$ cat config.mk
export PLATFORM = ihp-sg13g2
export DESIGN_NAME = uart_cfg_sequencer
export DESIGN_NICKNAME = d
export VERILOG_FILES = /design/src/rtl/uart_cfg_sequencer.sv
export SDC_FILE = /design/constraint.sdc
export NUM_CORES = 1
export LEC_CHECK = 0
export BUFFER_PORTS_ARGS = -buffer_cell sg13g2_buf_2
export CELL_PAD_IN_SITES_DETAIL_PLACEMENT = 0
export CELL_PAD_IN_SITES_GLOBAL_PLACEMENT = 1
export CORE_MARGIN = 24
export CORE_UTILIZATION = 45
export DETAILED_ROUTE_END_ITERATION = 10
export HOLD_SLACK_MARGIN = 0.03
export PLACE_DENSITY = 0.9
export REMOVE_ABC_BUFFERS = 1
export SLEW_MARGIN = 10
export SYNTH_ARGS = -nofsm -noshare
export SYNTH_HDL_FRONTEND = slang
export SYNTH_SLANG_ARGS = --single-unit
export TNS_END_PERCENT = 1
$ cat constraint.sdc
create_clock -name clk_i -period 3.93 [get_ports clk_i]
set_input_delay 0.786 -clock clk_i [delete_from_list [all_inputs] [get_ports clk_i]]
set_output_delay 0.786 -clock clk_i [all_outputs]
set_load 0.01 [all_outputs]
$ cat src/rtl/uart_cfg_sequencer.sv
// Purpose : master-side UART line-configuration handshake. Sends the four-packet
//           config sequence {data_width, stop_bits, parity, end} and waits for an
//           8'hFF ack after each byte; applies the config on success.
// Latency : start_i -> first tx_valid_o 2 cycles; DONE/FAIL is a 1-cycle state.
// Backpr. : tx_valid_o holds with tx_data_o stable until tx_ready_i; the ack
//           timer only runs while waiting for an ack, never while stalled.
// Ports   : clk_i/rst_n_i clock and async active-low reset; start_i + config_i
//           request a sequence; tx_data_o/tx_valid_o/tx_ready_i transmit path;
//           rx_data_i/rx_valid_i ack path; busy_o, config_o (applied config),
//           int_id_o (0110 done, 0001 fail, 0000 otherwise).
// Option  : define UART_CFG_RETRY_EN to resend a timed-out packet up to
//           MAX_RETRY times before failing; without it the first timeout fails.
module uart_cfg_sequencer #(
  parameter int unsigned TIMEOUT_CYCLES = 1_000_000,
  parameter int unsigned MAX_RETRY      = 3
) (
  input  logic       clk_i,
  input  logic       rst_n_i,
  input  logic       start_i,
  input  logic [5:0] config_i,
  output logic [7:0] tx_data_o,
  output logic       tx_valid_o,
  input  logic       tx_ready_i,
  input  logic [7:0] rx_data_i,
  input  logic       rx_valid_i,
  output logic       busy_o,
  output logic [5:0] config_o,
  output logic [3:0] int_id_o
);

  localparam logic [2:0] IDLE     = 3'd0;
  localparam logic [2:0] CHECK    = 3'd1;
  localparam logic [2:0] SEND     = 3'd2;
  localparam logic [2:0] WAIT_ACK = 3'd3;
  localparam logic [2:0] DONE     = 3'd4;
  localparam logic [2:0] FAIL     = 3'd5;

  localparam int unsigned TW = $clog2(TIMEOUT_CYCLES + 1);
  localparam logic [TW-1:0] TIMER_TERM = TW'(TIMEOUT_CYCLES - 1);
  localparam logic [TW-1:0] TIMER_MAX  = {TW{1'b1}};

  // 8-bit data, 2 stop bits, even parity
  localparam logic [5:0] CFG_RESET = 6'b11_11_01;

  localparam logic [3:0] INT_NONE = 4'b0000;
  localparam logic [3:0] INT_DONE = 4'b0110;
  localparam logic [3:0] INT_FAIL = 4'b0001;

  logic [2:0]    state;
  logic [5:0]    cfg_q;   // {data_width, stop_bits, parity_mode}
  logic [1:0]    index;
  logic [TW-1:0] timer;
  logic [7:0]    pkt;
  logic          ack;
  logic          timeout;
  logic          retry_ok;

  // An ack in the terminal-count cycle takes priority over the timeout.
  assign ack     = (state == WAIT_ACK) && rx_valid_i && (rx_data_i == 8'hFF);
  assign timeout = (state == WAIT_ACK) && !ack && (timer == TIMER_TERM);

`ifdef UART_CFG_RETRY_EN
  localparam int unsigned RW = (MAX_RETRY > 0) ? $clog2(MAX_RETRY + 1) : 1;
  localparam logic [RW-1:0] RETRY_LIMIT = RW'(MAX_RETRY);

  logic [RW-1:0] retry;

  assign retry_ok = (retry < RETRY_LIMIT);

  // Counts resends of the current packet; cleared on every good ack and on
  // a new sequence, so each packet gets its own retry budget.
  always_ff @(posedge clk_i or negedge rst_n_i) begin
    if (!rst_n_i) begin
      retry <= '0;
    end else if ((state == IDLE && start_i) || ack) begin
      retry <= '0;
    end else if (timeout && retry_ok) begin
      retry <= retry + 1'b1;
    end
  end
`else
  assign retry_ok = 1'b0;
`endif

  always_comb begin
    pkt = 8'h00;
    case (index)
      2'd0:    pkt = {4'b0000, cfg_q[5:4], 2'b01};
      2'd1:    pkt = {4'b0000, cfg_q[3:2], 2'b10};
      2'd2:    pkt = {4'b0000, cfg_q[1:0], 2'b11};
      default: pkt = 8'h00;
    endcase
  end

  // Outputs decode straight from the state register, so an asserted reset
  // forces them to their idle values without waiting for a clock edge.
  assign tx_valid_o = (state == SEND);
  assign tx_data_o  = (state == SEND) ? pkt : 8'h00;
  assign busy_o     = (state != IDLE);

  always_comb begin
    int_id_o = INT_NONE;
    if (state == DONE) int_id_o = INT_DONE;
    if (state == FAIL) int_id_o = INT_FAIL;
  end

  always_ff @(posedge clk_i or negedge rst_n_i) begin
    if (!rst_n_i) begin
      state    <= IDLE;
      cfg_q    <= CFG_RESET;
      index    <= 2'd0;
      timer    <= '0;
      config_o <= CFG_RESET;
    end else begin
      case (state)
        IDLE: begin
          if (start_i) begin
            cfg_q <= config_i;
            state <= CHECK;
          end
        end
        CHECK: begin
          index <= 2'd0;
          // stop_bits 2'b10 is reserved: refuse before anything goes on the wire
          state <= (cfg_q[3:2] == 2'b10) ? FAIL : SEND;
        end
        SEND: begin
          if (tx_ready_i) begin
            timer <= '0;
            state <= WAIT_ACK;
          end
        end
        WAIT_ACK: begin
          if (ack) begin
            if (index == 2'd3) begin
              state <= DONE;
            end else begin
              index <= index + 2'd1;
              state <= SEND;
            end
          end else if (timeout) begin
            state <= retry_ok ? SEND : FAIL;
          end else if (timer != TIMER_MAX) begin
            timer <= timer + 1'b1;
          end
        end
        DONE: begin
          config_o <= cfg_q;
          state    <= IDLE;
        end
        FAIL: begin
          state <= IDLE;
        end
        default: begin
          state <= IDLE;
        end
      endcase
    end
  end

endmodule

Word-level counts from Yosys, hierarchy flattened:

Cells that the tools add are included.

* equal/unequal tests: 20
* $add $sub $neg: 2
* muxes and demuxes: 19
* reduce and logical (&&, ||, !) cells: 14

Operators with widths (count)
* $mux W20: 4
* $pmux W20 S2: 1
* $mux W3: 7
* $add A20 B1 Y20 const B: 1
* $eq A20 B20 Y1 const B: 1
* $ne A20 B20 Y1 const B: 1
* $pmux W3 S4: 1
* $pmux W4 S3: 1
* $ne A2 B2 Y1 const B: 5
* $eq A8 B8 Y1 const B: 1
* $mux W8: 1
* $eq A2 B2 Y1 const B: 3
* $eq A3 B2 Y1 const B: 2
* $eq A3 B3 Y1 const B: 2
* $reduce_and A3 Y1: 2
* $reduce_and A5 Y1: 1
* $logic_and A1 B1 Y1: 4
* $mux W2: 2
* $mux W4: 1
* $ne A2 B1 Y1 const B: 2
* $pmux W2 S2: 1
* $reduce_bool A2 Y1: 2
* $eq A3 B1 Y1 const B: 1
* $logic_not A3 Y1: 1
* 7 further kinds: 7

* output and inout bits: 20
* word-level logic and storage cells: 60
* input bits: 19
* flip-flop bits (word level): 37

Logic depth before layout (Yosys ltp):

Gate-level depths: netlist (run 1).

* depth after elaboration: 9
* mapped depth: 8
* depth with buffers taken out: 7

Worst setup path before layout (run 1):

No wires, ideal clock.

* path kind: input to register
* start: input rx_data_i[0]
* end: register timer[11]
* data required time: 3.808 ns
* setup slack: 2.261 ns
* arrival: 1.547 ns
* stages: 7
* path buffers: 1
* setup time: 0.122 ns
* cells stage by stage: nand4_1 nor3_1 nand2b_2 nor3_2 buf_4 nand3_1 mux2_1

* word-level cells in the longest chain between the ends: 7
* elaborated cells on any way between the ends: 8
* those cells by class: eq/ne: 3; reduce/logical: 5

Ends and longest elaborated chain
* from (decl): line 24 `input logic [7:0] rx_data_i,`
* $eq A8 B8 Y1 *: line 59 `assign ack = (state == WAIT_ACK) && rx_valid_i && (rx_data_i == 8'hFF);`
* $logic_and A1 B1 Y1 *: line 59
* $logic_not A1 Y1: line 60 `assign timeout = (state == WAIT_ACK) && !ack && (timer == TIMER_TERM);`
* $logic_and A1 B1 Y1 (2 in a row): line 60
* $ne A2 B2 Y1 (no source line)
* $reduce_and A5 Y1 (no source line) *
* to (signal assigned): line 144 `timer <= timer + 1'b1;`
* to (decl): line 52 `logic [TW-1:0] timer;`

Mark *: on every way between the ends. The rest lies on a longest branch, timed or not.
A chain may end at the register's enable or synchronous reset.

Worst setup path in the final report (run 1):

* start: register state[0]
* end: output tx_data_o[3]

* word-level cells in the longest chain between the ends: 2

Ends and longest elaborated chain
* from (decl): line 49 `logic [2:0] state;`
* from (signal assigned): line 125 `state <= (cfg_q[3:2] == 2'b10) ? FAIL : SEND;`
* from (signal assigned): line 142 `state <= retry_ok ? SEND : FAIL;`
* $eq A3 B2 Y1: line 98 `assign tx_data_o = (state == SEND) ? pkt : 8'h00;`
* $mux W8: line 98
* to (decl): line 21 `output logic [7:0] tx_data_o,`

No other way between the ends.

==> results.md, run 1 <==
- Status: finished, final reports clean
- Startpoint Class: flop
- Max Clk Rate: roughly 530 MHz
- Clock-pin slew on the worst setup and hold paths: 40 ps
- Final WL: about 7000 µm
- Antenna Nets Post-Route: 0
- Crit-path max FO: 8
- Most frequent cells in the layout: dfrbpq_1, buf_2, inv_1
- Num tapcells: 0
- DR vias/cell: just over 6
- Largest net degree at the start of global routing: 9
- Gr ovfl total: 0
- Root buf cell: buf_4
- FP Rows: 23
- R2R Path Start: timer[0]
- Flops & latches, synth: 37
- Port bufs: 33
- Nets: between 300 and 400
- Longest Clk Path Bufs: 2
- Ys Warns: 1
- Area grow syn2layout: 11.43%
- Initial Utilization: between 40% and 50%
- Endpoints failing hold: 0
- Core area: ~7900 µm²
- CP bufs+invs: 2
- Hold_buf cts: 0
- Layout cell share with drive strength beyond 1: between 10% and 20%
- Global-route wire length before repair: 11330 µm
- WP data arrival: roughly 1100 ps
- First drt pass iteration count: 4
- Die footprint: about 19000 µm²
- Synth cell types: 31
- Crit-path max cell delay: 240 ps
- CP endpoint kind: primary output
- Worst Hold Endpoint: config_o[5]
- HP Class: flop to flop
- Post-CTS Resized: 0
- Seq/Total Area, Yosys: between 40% and 50%
- Synthesized area: 3761 µm²
- Sink Count: 37
- Number of global-route vias before repair: around 1800
- Via Count: 1787
- CTS buffer count: 9
- Die height: 139.4 µm
- Endpoints failing setup: 0
- Mapped Avg Cell Area: 15.35 µm²
- Minimum clock period: about 1900 ps
- Max-fanout violation count: 0
- Avg WL per Cell: approximately 24 µm
- Worst hold stages: 2
- Design Area, Final: roughly 4200 µm²
- Final Hold Slack: between 200 and 300 ps
- Post-DP HPWL: approximately 5400 µm
- GR Util All Layers: under 10%
- RSZ-0062 raised after global routing: false
- Commonest non-fill, non-tap cell in the layout: dfrbpq_1
- Clock Skew: 4.931 ps
- Antenna violations before repair: 0
- Initial DRC Count: 83
- Htree depth: 3
- Synth area leaders: dfrbpq_1, a21oi_1, mux2_1
- Synth area leader: dfrbpq_1
- CP required: around 3100 ps
- R2R setup slack: 2350 ps
- Critical Path, Cell by Cell: nor2_1 -> nand2_1 -> inv_1 -> and2_1 -> buf_2
- Worst reg2reg path endpoint: timer[11]
- Clock latency on the worst-skew pair: ~220 ps
- I/O pins: 39
- R2R depth: 7
- Max Cap Viol: 0
- Setup tns final: 0 ps
- Worst Tran Pin Value: about 370 ps
- Leak: around 250 nW
- DRC: 0
- # Post-CTS Setup Buffers: 0
- Synth Instances: about 250
- Crit Path Class: flop to primary output
- VDD IR max: roughly 2500 µV
- Count of pins over their slew limit: 0
- Antenna Cells: 0
- Pwr/cell area: between 200 and 300 nW/µm²
- Max-Slew Margin vs Limit: between 80% and 90%
- CTS tree: done
- Hold_sp: cfg_q[5]
- Die X: between 100 and 150 µm
- Period utilization: a little under 50%
- Cell area after placement: between 4000 and 5000 µm²
- GPL Wtd Cong: ~0.54
- CP top delay family: simple AND/OR/NAND/NOR gates
- CP max stage cell: dfrbpq_1
- Yosys top cell area share: between 40% and 50%
==> per-layer routing <==
layer   part of all wire (%)  wire, µm  global-route usage (%)
Metal2                    54      3813                   13.07
Metal5                     0         0                       0
Metal4                  0.81        57                       0
Metal3                    45      3165                   8.397
==> worst max path at each step <==
stage                       startpoint            to  slack (ps)  cells after the start
after floorplan           rx_data_i[0]      timer[3]        2230                      6
after detailed placement  rx_data_i[0]     timer[12]        2020                      8
after CTS                     state[0]  tx_data_o[3]        2030                      5
after global placement    rx_data_i[0]     timer[12]        2050                      8
final                         state[0]  tx_data_o[3]        2030                      5
after global routing          state[1]  tx_data_o[3]        1910                      5
==> worst min-delay path: cells and delay by family (launching register included) <==
kind	cells	cell delay [ps]
compound gates	1	40
flops	1	190
simple gates	1	40
==> final cells by class <==
class	instances	area (µm²)
Inverter	23	125.2
Sequential cell	37	1813
Clock buffer	9	130.6
Timing Repair Buffer	43	372.0
Tie cell	5	36.29
Multi-Input combinational cell	170	1698
Clock inverter	3	16.33
Fill cell	466	3738
==> synth_stat cells, drive strengths merged <==
library cell and n:
tielo 1, nor2 23, nor2b 4, and4 5
buf 14, a221oi 1, a21o 2, nand3 14
inv 23, or2 3, nor4 5, nand2b 7
xnor2 2, a21oi 23, and2 11, o21ai 17
a22oi 2, nand2 16, and3 4, mux2 10
dfrbpq 37, nand3b 1, nor3 7, nand4 13
==> cells by family (layout without fill, tap and decap cells) <==
logic type / after synthesis / in the layout / synth area share [%]
other: 1 / 5 / 0.1930
buffers and inverters: 37 / 78 / 6.464
xor gates and xnor gates: 2 / 2 / 0.7718
DFF: 37 / 37 / 48.19
AOI/OAI and AO/OA: 45 / 45 / 11.29
muxes: 10 / 10 / 4.824
and+or+nand+nor: 113 / 113 / 28.27
==> report_power, final <==
part           internal [W]  switching (W)
sequential         0.000632      0.0000489
clock             0.0000861      0.0000857
combinational      0.000125       0.000184
==> through the flow <==
stage               setup slack [ps]  total power [W]  util (%)  std cells
floorplan                       2226        0.0008736         -        235
global placement                2050        0.0009951     51.01        278
detailed placement              2022        0.0009976     51.01        278
CTS                             2031         0.001173     52.86        290
global route                    1907         0.001232     52.86        290
finish                          2032         0.001163     52.86        290
==> sequential cells by signal, summed over array words and instances, names as in the netlist <==
register	flops
timer	20
cfg_q	6
index	2
state	3
config_o	6
Power figures use the tool's default switching activity.
==> inputs of run 2 (changes only) <==
--- a/config.mk
+++ b/config.mk
@@ -9,10 +9,10 @@
 export CELL_PAD_IN_SITES_DETAIL_PLACEMENT = 0
 export CELL_PAD_IN_SITES_GLOBAL_PLACEMENT = 1
 export CORE_MARGIN = 24
-export CORE_UTILIZATION = 45
+export CORE_UTILIZATION = 44
 export DETAILED_ROUTE_END_ITERATION = 10
 export HOLD_SLACK_MARGIN = 0.03
-export PLACE_DENSITY = 0.9
+export PLACE_DENSITY = 0.88
 export REMOVE_ABC_BUFFERS = 1
 export SLEW_MARGIN = 10
 export SYNTH_ARGS = -nofsm -noshare
==> constraint.sdc (replaced) <==
create_clock -name clk_i -period 1.8 [get_ports clk_i]
set_input_delay 0.36 -clock clk_i [delete_from_list [all_inputs] [get_ports clk_i]]
set_output_delay 0.36 -clock clk_i [all_outputs]
set_load 0.01 [all_outputs]
==> run 2 against run 1 <==
Power increased by 120%. Sequential share of layout area unchanged. Global-route usage about the same. Critical path depth increased by 2. Worst setup slack got worse by 1800 ps. Clock-buffer cell count unchanged. Wire length increased by 0.80%. Die area increased by 1.5%. Sequential cell count unchanged. Clock skew increased by 5.9 ps. First-iteration DRC count decreased by 19%.
==> results.md, run 2 (same netlist as run 1, synthesis figures left out) <==
- Status: finished, final reports clean
- Avg WL per Cell: about 24 µm
- RSZ-0062 raised after global routing: false
- CP endpoint kind: flop
- Global-route wire length before repair: 11400 µm
- CP bufs+invs: 1
- Gr ovfl total: 0
- Worst Tran Pin Value: approximately 370 ps
- Port bufs: 33
- Post-CTS Resized: 0
- HP Class: input pin to flop
- # fillers: about 470
- I/O pins: 39
- Grt Metal4 use: 0%
- Initial DRC Count: 67
- Crit Path Class: flop to flop
- Antenna violations before repair: 0
- Antenna Cells: 0
- CTS tree: done
- Clock latency on the worst-skew pair: about 230 ps
- Die X: roughly 140 µm
- Largest Register: timer
- Sink Count: 37
- Crit-path max cell delay: roughly 260 ps
- Multi-input gate area: 1698 µm²
- Biggest regs: timer: 20 flops, cfg_q: 6 flops, config_o: 6 flops
- Nets: 308
- Startpoint Class: flop
- R2R depth: 7
- Clock-pin slew on the worst setup and hold paths: 40 ps
- Post-DP HPWL: about 5500 µm
- Critical Path Stages: 7
- Final Hold Slack: 260.0 ps
- Setup tns final: 0 ps
- Crit-path max FO: 8
- Critical Path, Cell by Cell: nand2b_1 -> nor2_2 -> nand2b_2 -> nor3_2 -> buf_1 -> nand4_1 -> mux2_1
- Longest Clk Path Bufs: 2
- Max-fanout violation count: 0
- Die footprint: 19730 µm²
- Root buf cell: buf_4
- Hold_buf cts: 0
- # Post-CTS Setup Buffers: 0
- Htree depth: 3
- Minimum clock period: around 1500 ps
- Area grow syn2layout: 11.43%
- Metal2 Track Usage GR: about an eighth
- Commonest non-fill, non-tap cell in the layout: dfrbpq_1
- CP required: roughly 1900 ps
- Reg area: 1813 µm²
- Die height: around 140 µm
- Num tapcells: 0
- Most Crowded Layer GR: Metal2
- Max Cap Viol: 0
- Initial Utilization: between 40% and 50%
- Leak: around 250 nW
- Count of pins over their slew limit: 0
- DR vias/cell: between 6 and 7
- Period utilization: 84.74%
- Final WL: just over 7000 µm
- Design Area, Final: ~4200 µm²
- VDD IR max: 3753 µV
- Pwr/cell area: 607.9 nW/µm²
- Worst hold stages: 2
- Antenna Nets Post-Route: 0
- CP top delay family: simple AND/OR/NAND/NOR gates
- WP data arrival: roughly 1600 ps
- Metal3 usage: 8.818%
- GPL Wtd Cong: about 0.54
- DRC: 0
- GR Util All Layers: between 5 and 6%
- Via Count: 1807
- CTS buffer count: 9
- FP Rows: 23
- Core area: between 8000 and 9000 µm²
- Cell area after placement: between 4000 and 5000 µm²
- Endpoints failing hold: 0
- Most frequent cells in the layout: dfrbpq_1, buf_2, inv_1
- CP max stage cell: dfrbpq_1
- Max-Slew Margin vs Limit: between 80% and 90%
- Max Clk Rate: 655.6 MHz
- First drt pass iteration count: 4
- Clock Skew: approximately 11 ps
- Number of global-route vias before repair: about 1900
- Endpoints failing setup: 0
- Max FFs per register: 20
- Largest net degree at the start of global routing: 9
- Layout cell share with drive strength beyond 1: between 10% and 20%
## run 2: cell counts in the layout (fill, tap and decap cells not counted)
No cell type changed its count.
## run 2: worst paths after layout
| path | startpoint | end | slack, ps |
|---|---|---|---|
| max reg2reg | state[0] | timer[12] | 270 |
| min reg2reg | timer[17] | timer[17] | 300 |
| max | state[0] | timer[12] | 270 |
| min | config_i[2] | cfg_q[2] | 260 |
| min in group asynchronous | rst_n_i | state[1] | 380 |
| max in group asynchronous | rst_n_i | timer[10] | 1130 |
## run 2: metal layers
layer | vias up | routed length (µm)
Metal5 | - | 0
Metal4 | 0 | 119
Metal1 | 955 | -
Metal3 | 29 | 3262
Metal2 | 823 | 3709
## run 2: final cells by class
cell class	count	share of cell area [%]
flip-flops and latches	37	43.25
repair buffers	43	8.874
tie cells	5	0.8658
multi-input cells	170	40.52
clock inverters	3	0.3896
clock buffers	9	3.117
inverters	23	2.987
## run 2: worst register-to-register path: cells and delay by family (launching register included)
kind,cells,stage delay [ps]
AND/OR/NAND/NOR,5,820
flip-flops,1,260
buffers and inverters,1,170
multiplexers,1,160
## run 2: where the power goes
part | total, W | internal, W | switching [W]
combinational | 0.000681 | 0.000273 | 0.000408
sequential | 0.00148 | 0.00138 | 0.000103
clock | 0.000383 | 0.000188 | 0.000195
## run 2: stage by stage
step	util, %	std cells	total power (W)	setup WS, ps
6_report	52.31	290	0.002548	274.7
5_1_grt	52.31	290	0.002707	104.3
4_1_cts	52.31	290	0.002568	268.1
3_5_place_dp	50.48	278	0.002180	278.8
3_3_place_gp	50.48	278	0.002172	309.4
2_1_floorplan	-	235	0.001907	521.8
==> inputs of run 3 (changes only) <==
--- a/config.mk
+++ b/config.mk
@@ -9,10 +9,10 @@
 export CELL_PAD_IN_SITES_DETAIL_PLACEMENT = 0
 export CELL_PAD_IN_SITES_GLOBAL_PLACEMENT = 1
 export CORE_MARGIN = 24
-export CORE_UTILIZATION = 44
+export CORE_UTILIZATION = 40
 export DETAILED_ROUTE_END_ITERATION = 10
 export HOLD_SLACK_MARGIN = 0.03
-export PLACE_DENSITY = 0.88
+export PLACE_DENSITY = 0.85
 export REMOVE_ABC_BUFFERS = 1
 export SLEW_MARGIN = 10
 export SYNTH_ARGS = -nofsm -noshare
==> constraint.sdc (replaced) <==
create_clock -name clk_i -period 1.35 [get_ports clk_i]
set_input_delay 0.27 -clock clk_i [delete_from_list [all_inputs] [get_ports clk_i]]
set_output_delay 0.27 -clock clk_i [all_outputs]
set_load 0.01 [all_outputs]
==> run 3 against run 2 <==
Critical path depth stayed put. Power is 37% higher. Combinational power is 48% higher. Die area is 6.5% higher. First-iteration DRC count is 78% higher. Sequential cell count stayed put. Worst setup slack worse by 210 ps. Sequential power is 34% higher. Critical path type unchanged. Highest routed layer unchanged. Via count is 4.3% higher. Clock power is 31% higher. Fmax is 18% higher. Wire length is 5.4% higher. Critical endpoint is now timer[6].
==> results.md, run 3 (same netlist as run 1, synthesis figures left out) <==
- Status: finished, final reports clean
- GR Util All Layers: 4.899%
- RSZ-0062 raised after global routing: true
- Combinational share of power: between 20% and 30%
- CP endpoint kind: flop
- Share of total power in the clock network: 14.4%
- Pwr Total: 0.003502 W
- Internal: between 0.002 and 0.003 W
- HP Class: input pin to flop
- CP max stage cell: dfrbpq_1
- GPL Wtd Cong: approximately 0.52
- Reg power frac: 56.7%
- Root buf cell: buf_4
- Die footprint: approximately 21000 µm²
- Worst Tran Pin Value: ~320 ps
- Crit-path max cell delay: 210 ps
- Antenna Cells: 0
- Hold_buf cts: 0
- Pre-CTS WS: slightly above 5 ps
- Pwr/cell area: 787.8 nW/µm²
- I/O pins: 39
- First drt pass iteration count: 4
- R2R Path Start: timer[11]
- Largest net degree at the start of global routing: 9
- CTS tree: done
- Period utilization: a little over nine tenths
- CP bufs+invs: 1
- Setup tns final: 0 ps
- Crit Path Class: flop to flop
- Die X: about 140 µm
- Die height: ~140 µm
- Hold_sp: config_i[3]
- Leak: 309.9 nW
- Max Cap Viol: 0
- FP Rows: 25
- Longest Clk Path Bufs: 2
- VDD IR max: about 5500 µV
- Endpoints failing hold: 0
- DR vias/cell: ~6
- Clock-pin slew on the worst setup and hold paths: 40 ps
- Largest Register: timer
- Initial DRC Count: 119
- Count of pins over their slew limit: 0
- Area grow syn2layout: 18.19%
- WP data arrival: between 1000 and 1500 ps
- Via Count: ~1900
- CTS buffer count: 9
- Nets: ~330
- Post-route setup slack: 61.66 ps
- Biggest regs: timer: 20 flops, cfg_q: 6 flops, config_o: 6 flops
- Clock Skew: ~6.2 ps
- Port bufs: 33
- DRC: 0
- Avg WL per Cell: ~24 µm
- Sink Count: 37
- Initial Utilization: between 40% and 50%
- Gr ovfl total: 0
- Final Util: between 40 and 50%
- Minimum clock period: ~1300 ps
- Commonest non-fill, non-tap cell in the layout: buf_2
- Antenna Nets Post-Route: 0
- Max-Slew Margin vs Limit: between 80% and 90%
- Worst hold stages: 2
- Switch Pwr: approximately 0.001 W
- Most frequent cells in the layout: buf_2, buf_1, dfrbpq_1
- Clock latency on the worst-skew pair: roughly 220 ps
- Global-route wire length before repair: between 10000 and 15000 µm
- Layout cell share with drive strength beyond 1: 23.42%
- Critical Path Stages: 7
- Critical Path Most Common Cell: and4_1
- Startpoint Class: flop
- Crit path launch: timer[11]
- Max Clk Rate: slightly below 800 MHz
- Critical Path, Cell by Cell: and4_1 -> and3_2 -> and4_1 -> nor3_2 -> buf_1 -> a221oi_1 -> nand2b_1
- Max FFs per register: 20
- CP top delay family: simple AND/OR/NAND/NOR gates
- Number of global-route vias before repair: ~1900
- Crit-path max FO: 5
- Antenna violations before repair: 0
- Core area: slightly above 9000 µm²
- R2R depth: 7
- CP required: 1450 ps
- Final WL: about 7500 µm
- Max-fanout violation count: 0
- Post-DP HPWL: roughly 6000 µm
- Num tapcells: 0
- Htree depth: 3
- Switching Share: 27.76%
- Endpoints failing setup: 0
run 3: cell count changes in the layout (fill, tap and decap cells not counted), moves of 4 or more:
cell | before | now
buf_2 | 33 | 37
buf_1 | 10 | 31
dfrbpq_1 | 37 | 26
dfrbpq_2 | 0 | 11
run 3: through the flow:
| step | area (µm²) | hold slack [ps] | instances |
|---|---|---|---|
| finish | 4445 | 178.7 | 316 |
| detailed placement | 4189 | 291.3 | 296 |
| floorplan | 3672 | 271.8 | 235 |
| global placement | 4189 | 291.3 | 296 |
| CTS | 4342 | 164.1 | 308 |
| global route | 4445 | 153.3 | 316 |
run 3: path summary, 6_finish.rpt:
| path | slack, ps | end |
|---|---|---|
| min in group asynchronous | 260 | timer[2] |
| hold / removal | 180 | cfg_q[3] |
| setup / recovery | 60 | timer[6] |
| setup reg to reg | 60 | timer[6] |
| hold reg to reg | 300 | timer[17] |
| max in group asynchronous | 710 | state[0] |
run 3: per-layer routing:
layer,wire length (µm),up-vias,GRT usage (%),part of all wire [%]
Metal5,0,-,0,0
Metal4,173,0,0,2.3
Metal3,3209,37,7.683,43
Metal2,4093,836,12.46,55
Metal1,-,1012,-,-
run 3: worst reg2reg max path, delay by kind of cell (launching register included):
kind / cells / stage delay, ps
buffers and inverters: 1 / 100
flip-flops: 1 / 210
AO/OA/AOI/OAI: 1 / 140
AND/OR/NAND/NOR: 5 / 720
run 3: power by group through the flow:
stage | Sequential, W | Clock (W) | Combinational [W]
after global routing | 0.00201 | 0.000566 | 0.00114
final | 0.00199 | 0.000503 | 0.00101
after global placement | 0.00199 | 0 | 0.000985
after CTS | 0.00198 | 0.000519 | 0.00100
after detailed placement | 0.00200 | 0 | 0.000991
after floorplan | 0.00197 | 0 | 0.000573
run 3: area by class of cell:
cell class	instances	area, µm²
fill	563	4717
sequential	37	1833
multi-input combinational	170	1727
timing repair buffer	69	575.2
clock buffer	9	130.6
inverter	23	127.0
tie	5	36.29
clock inverter	3	16.33
run 3: what timing repair did:
action / in CTS / in global routing
gates resized for setup: 1 / 17
pin swaps: 1 / 9
setup endpoints to repair: 4 / 25
setup buffers: 0 / 8
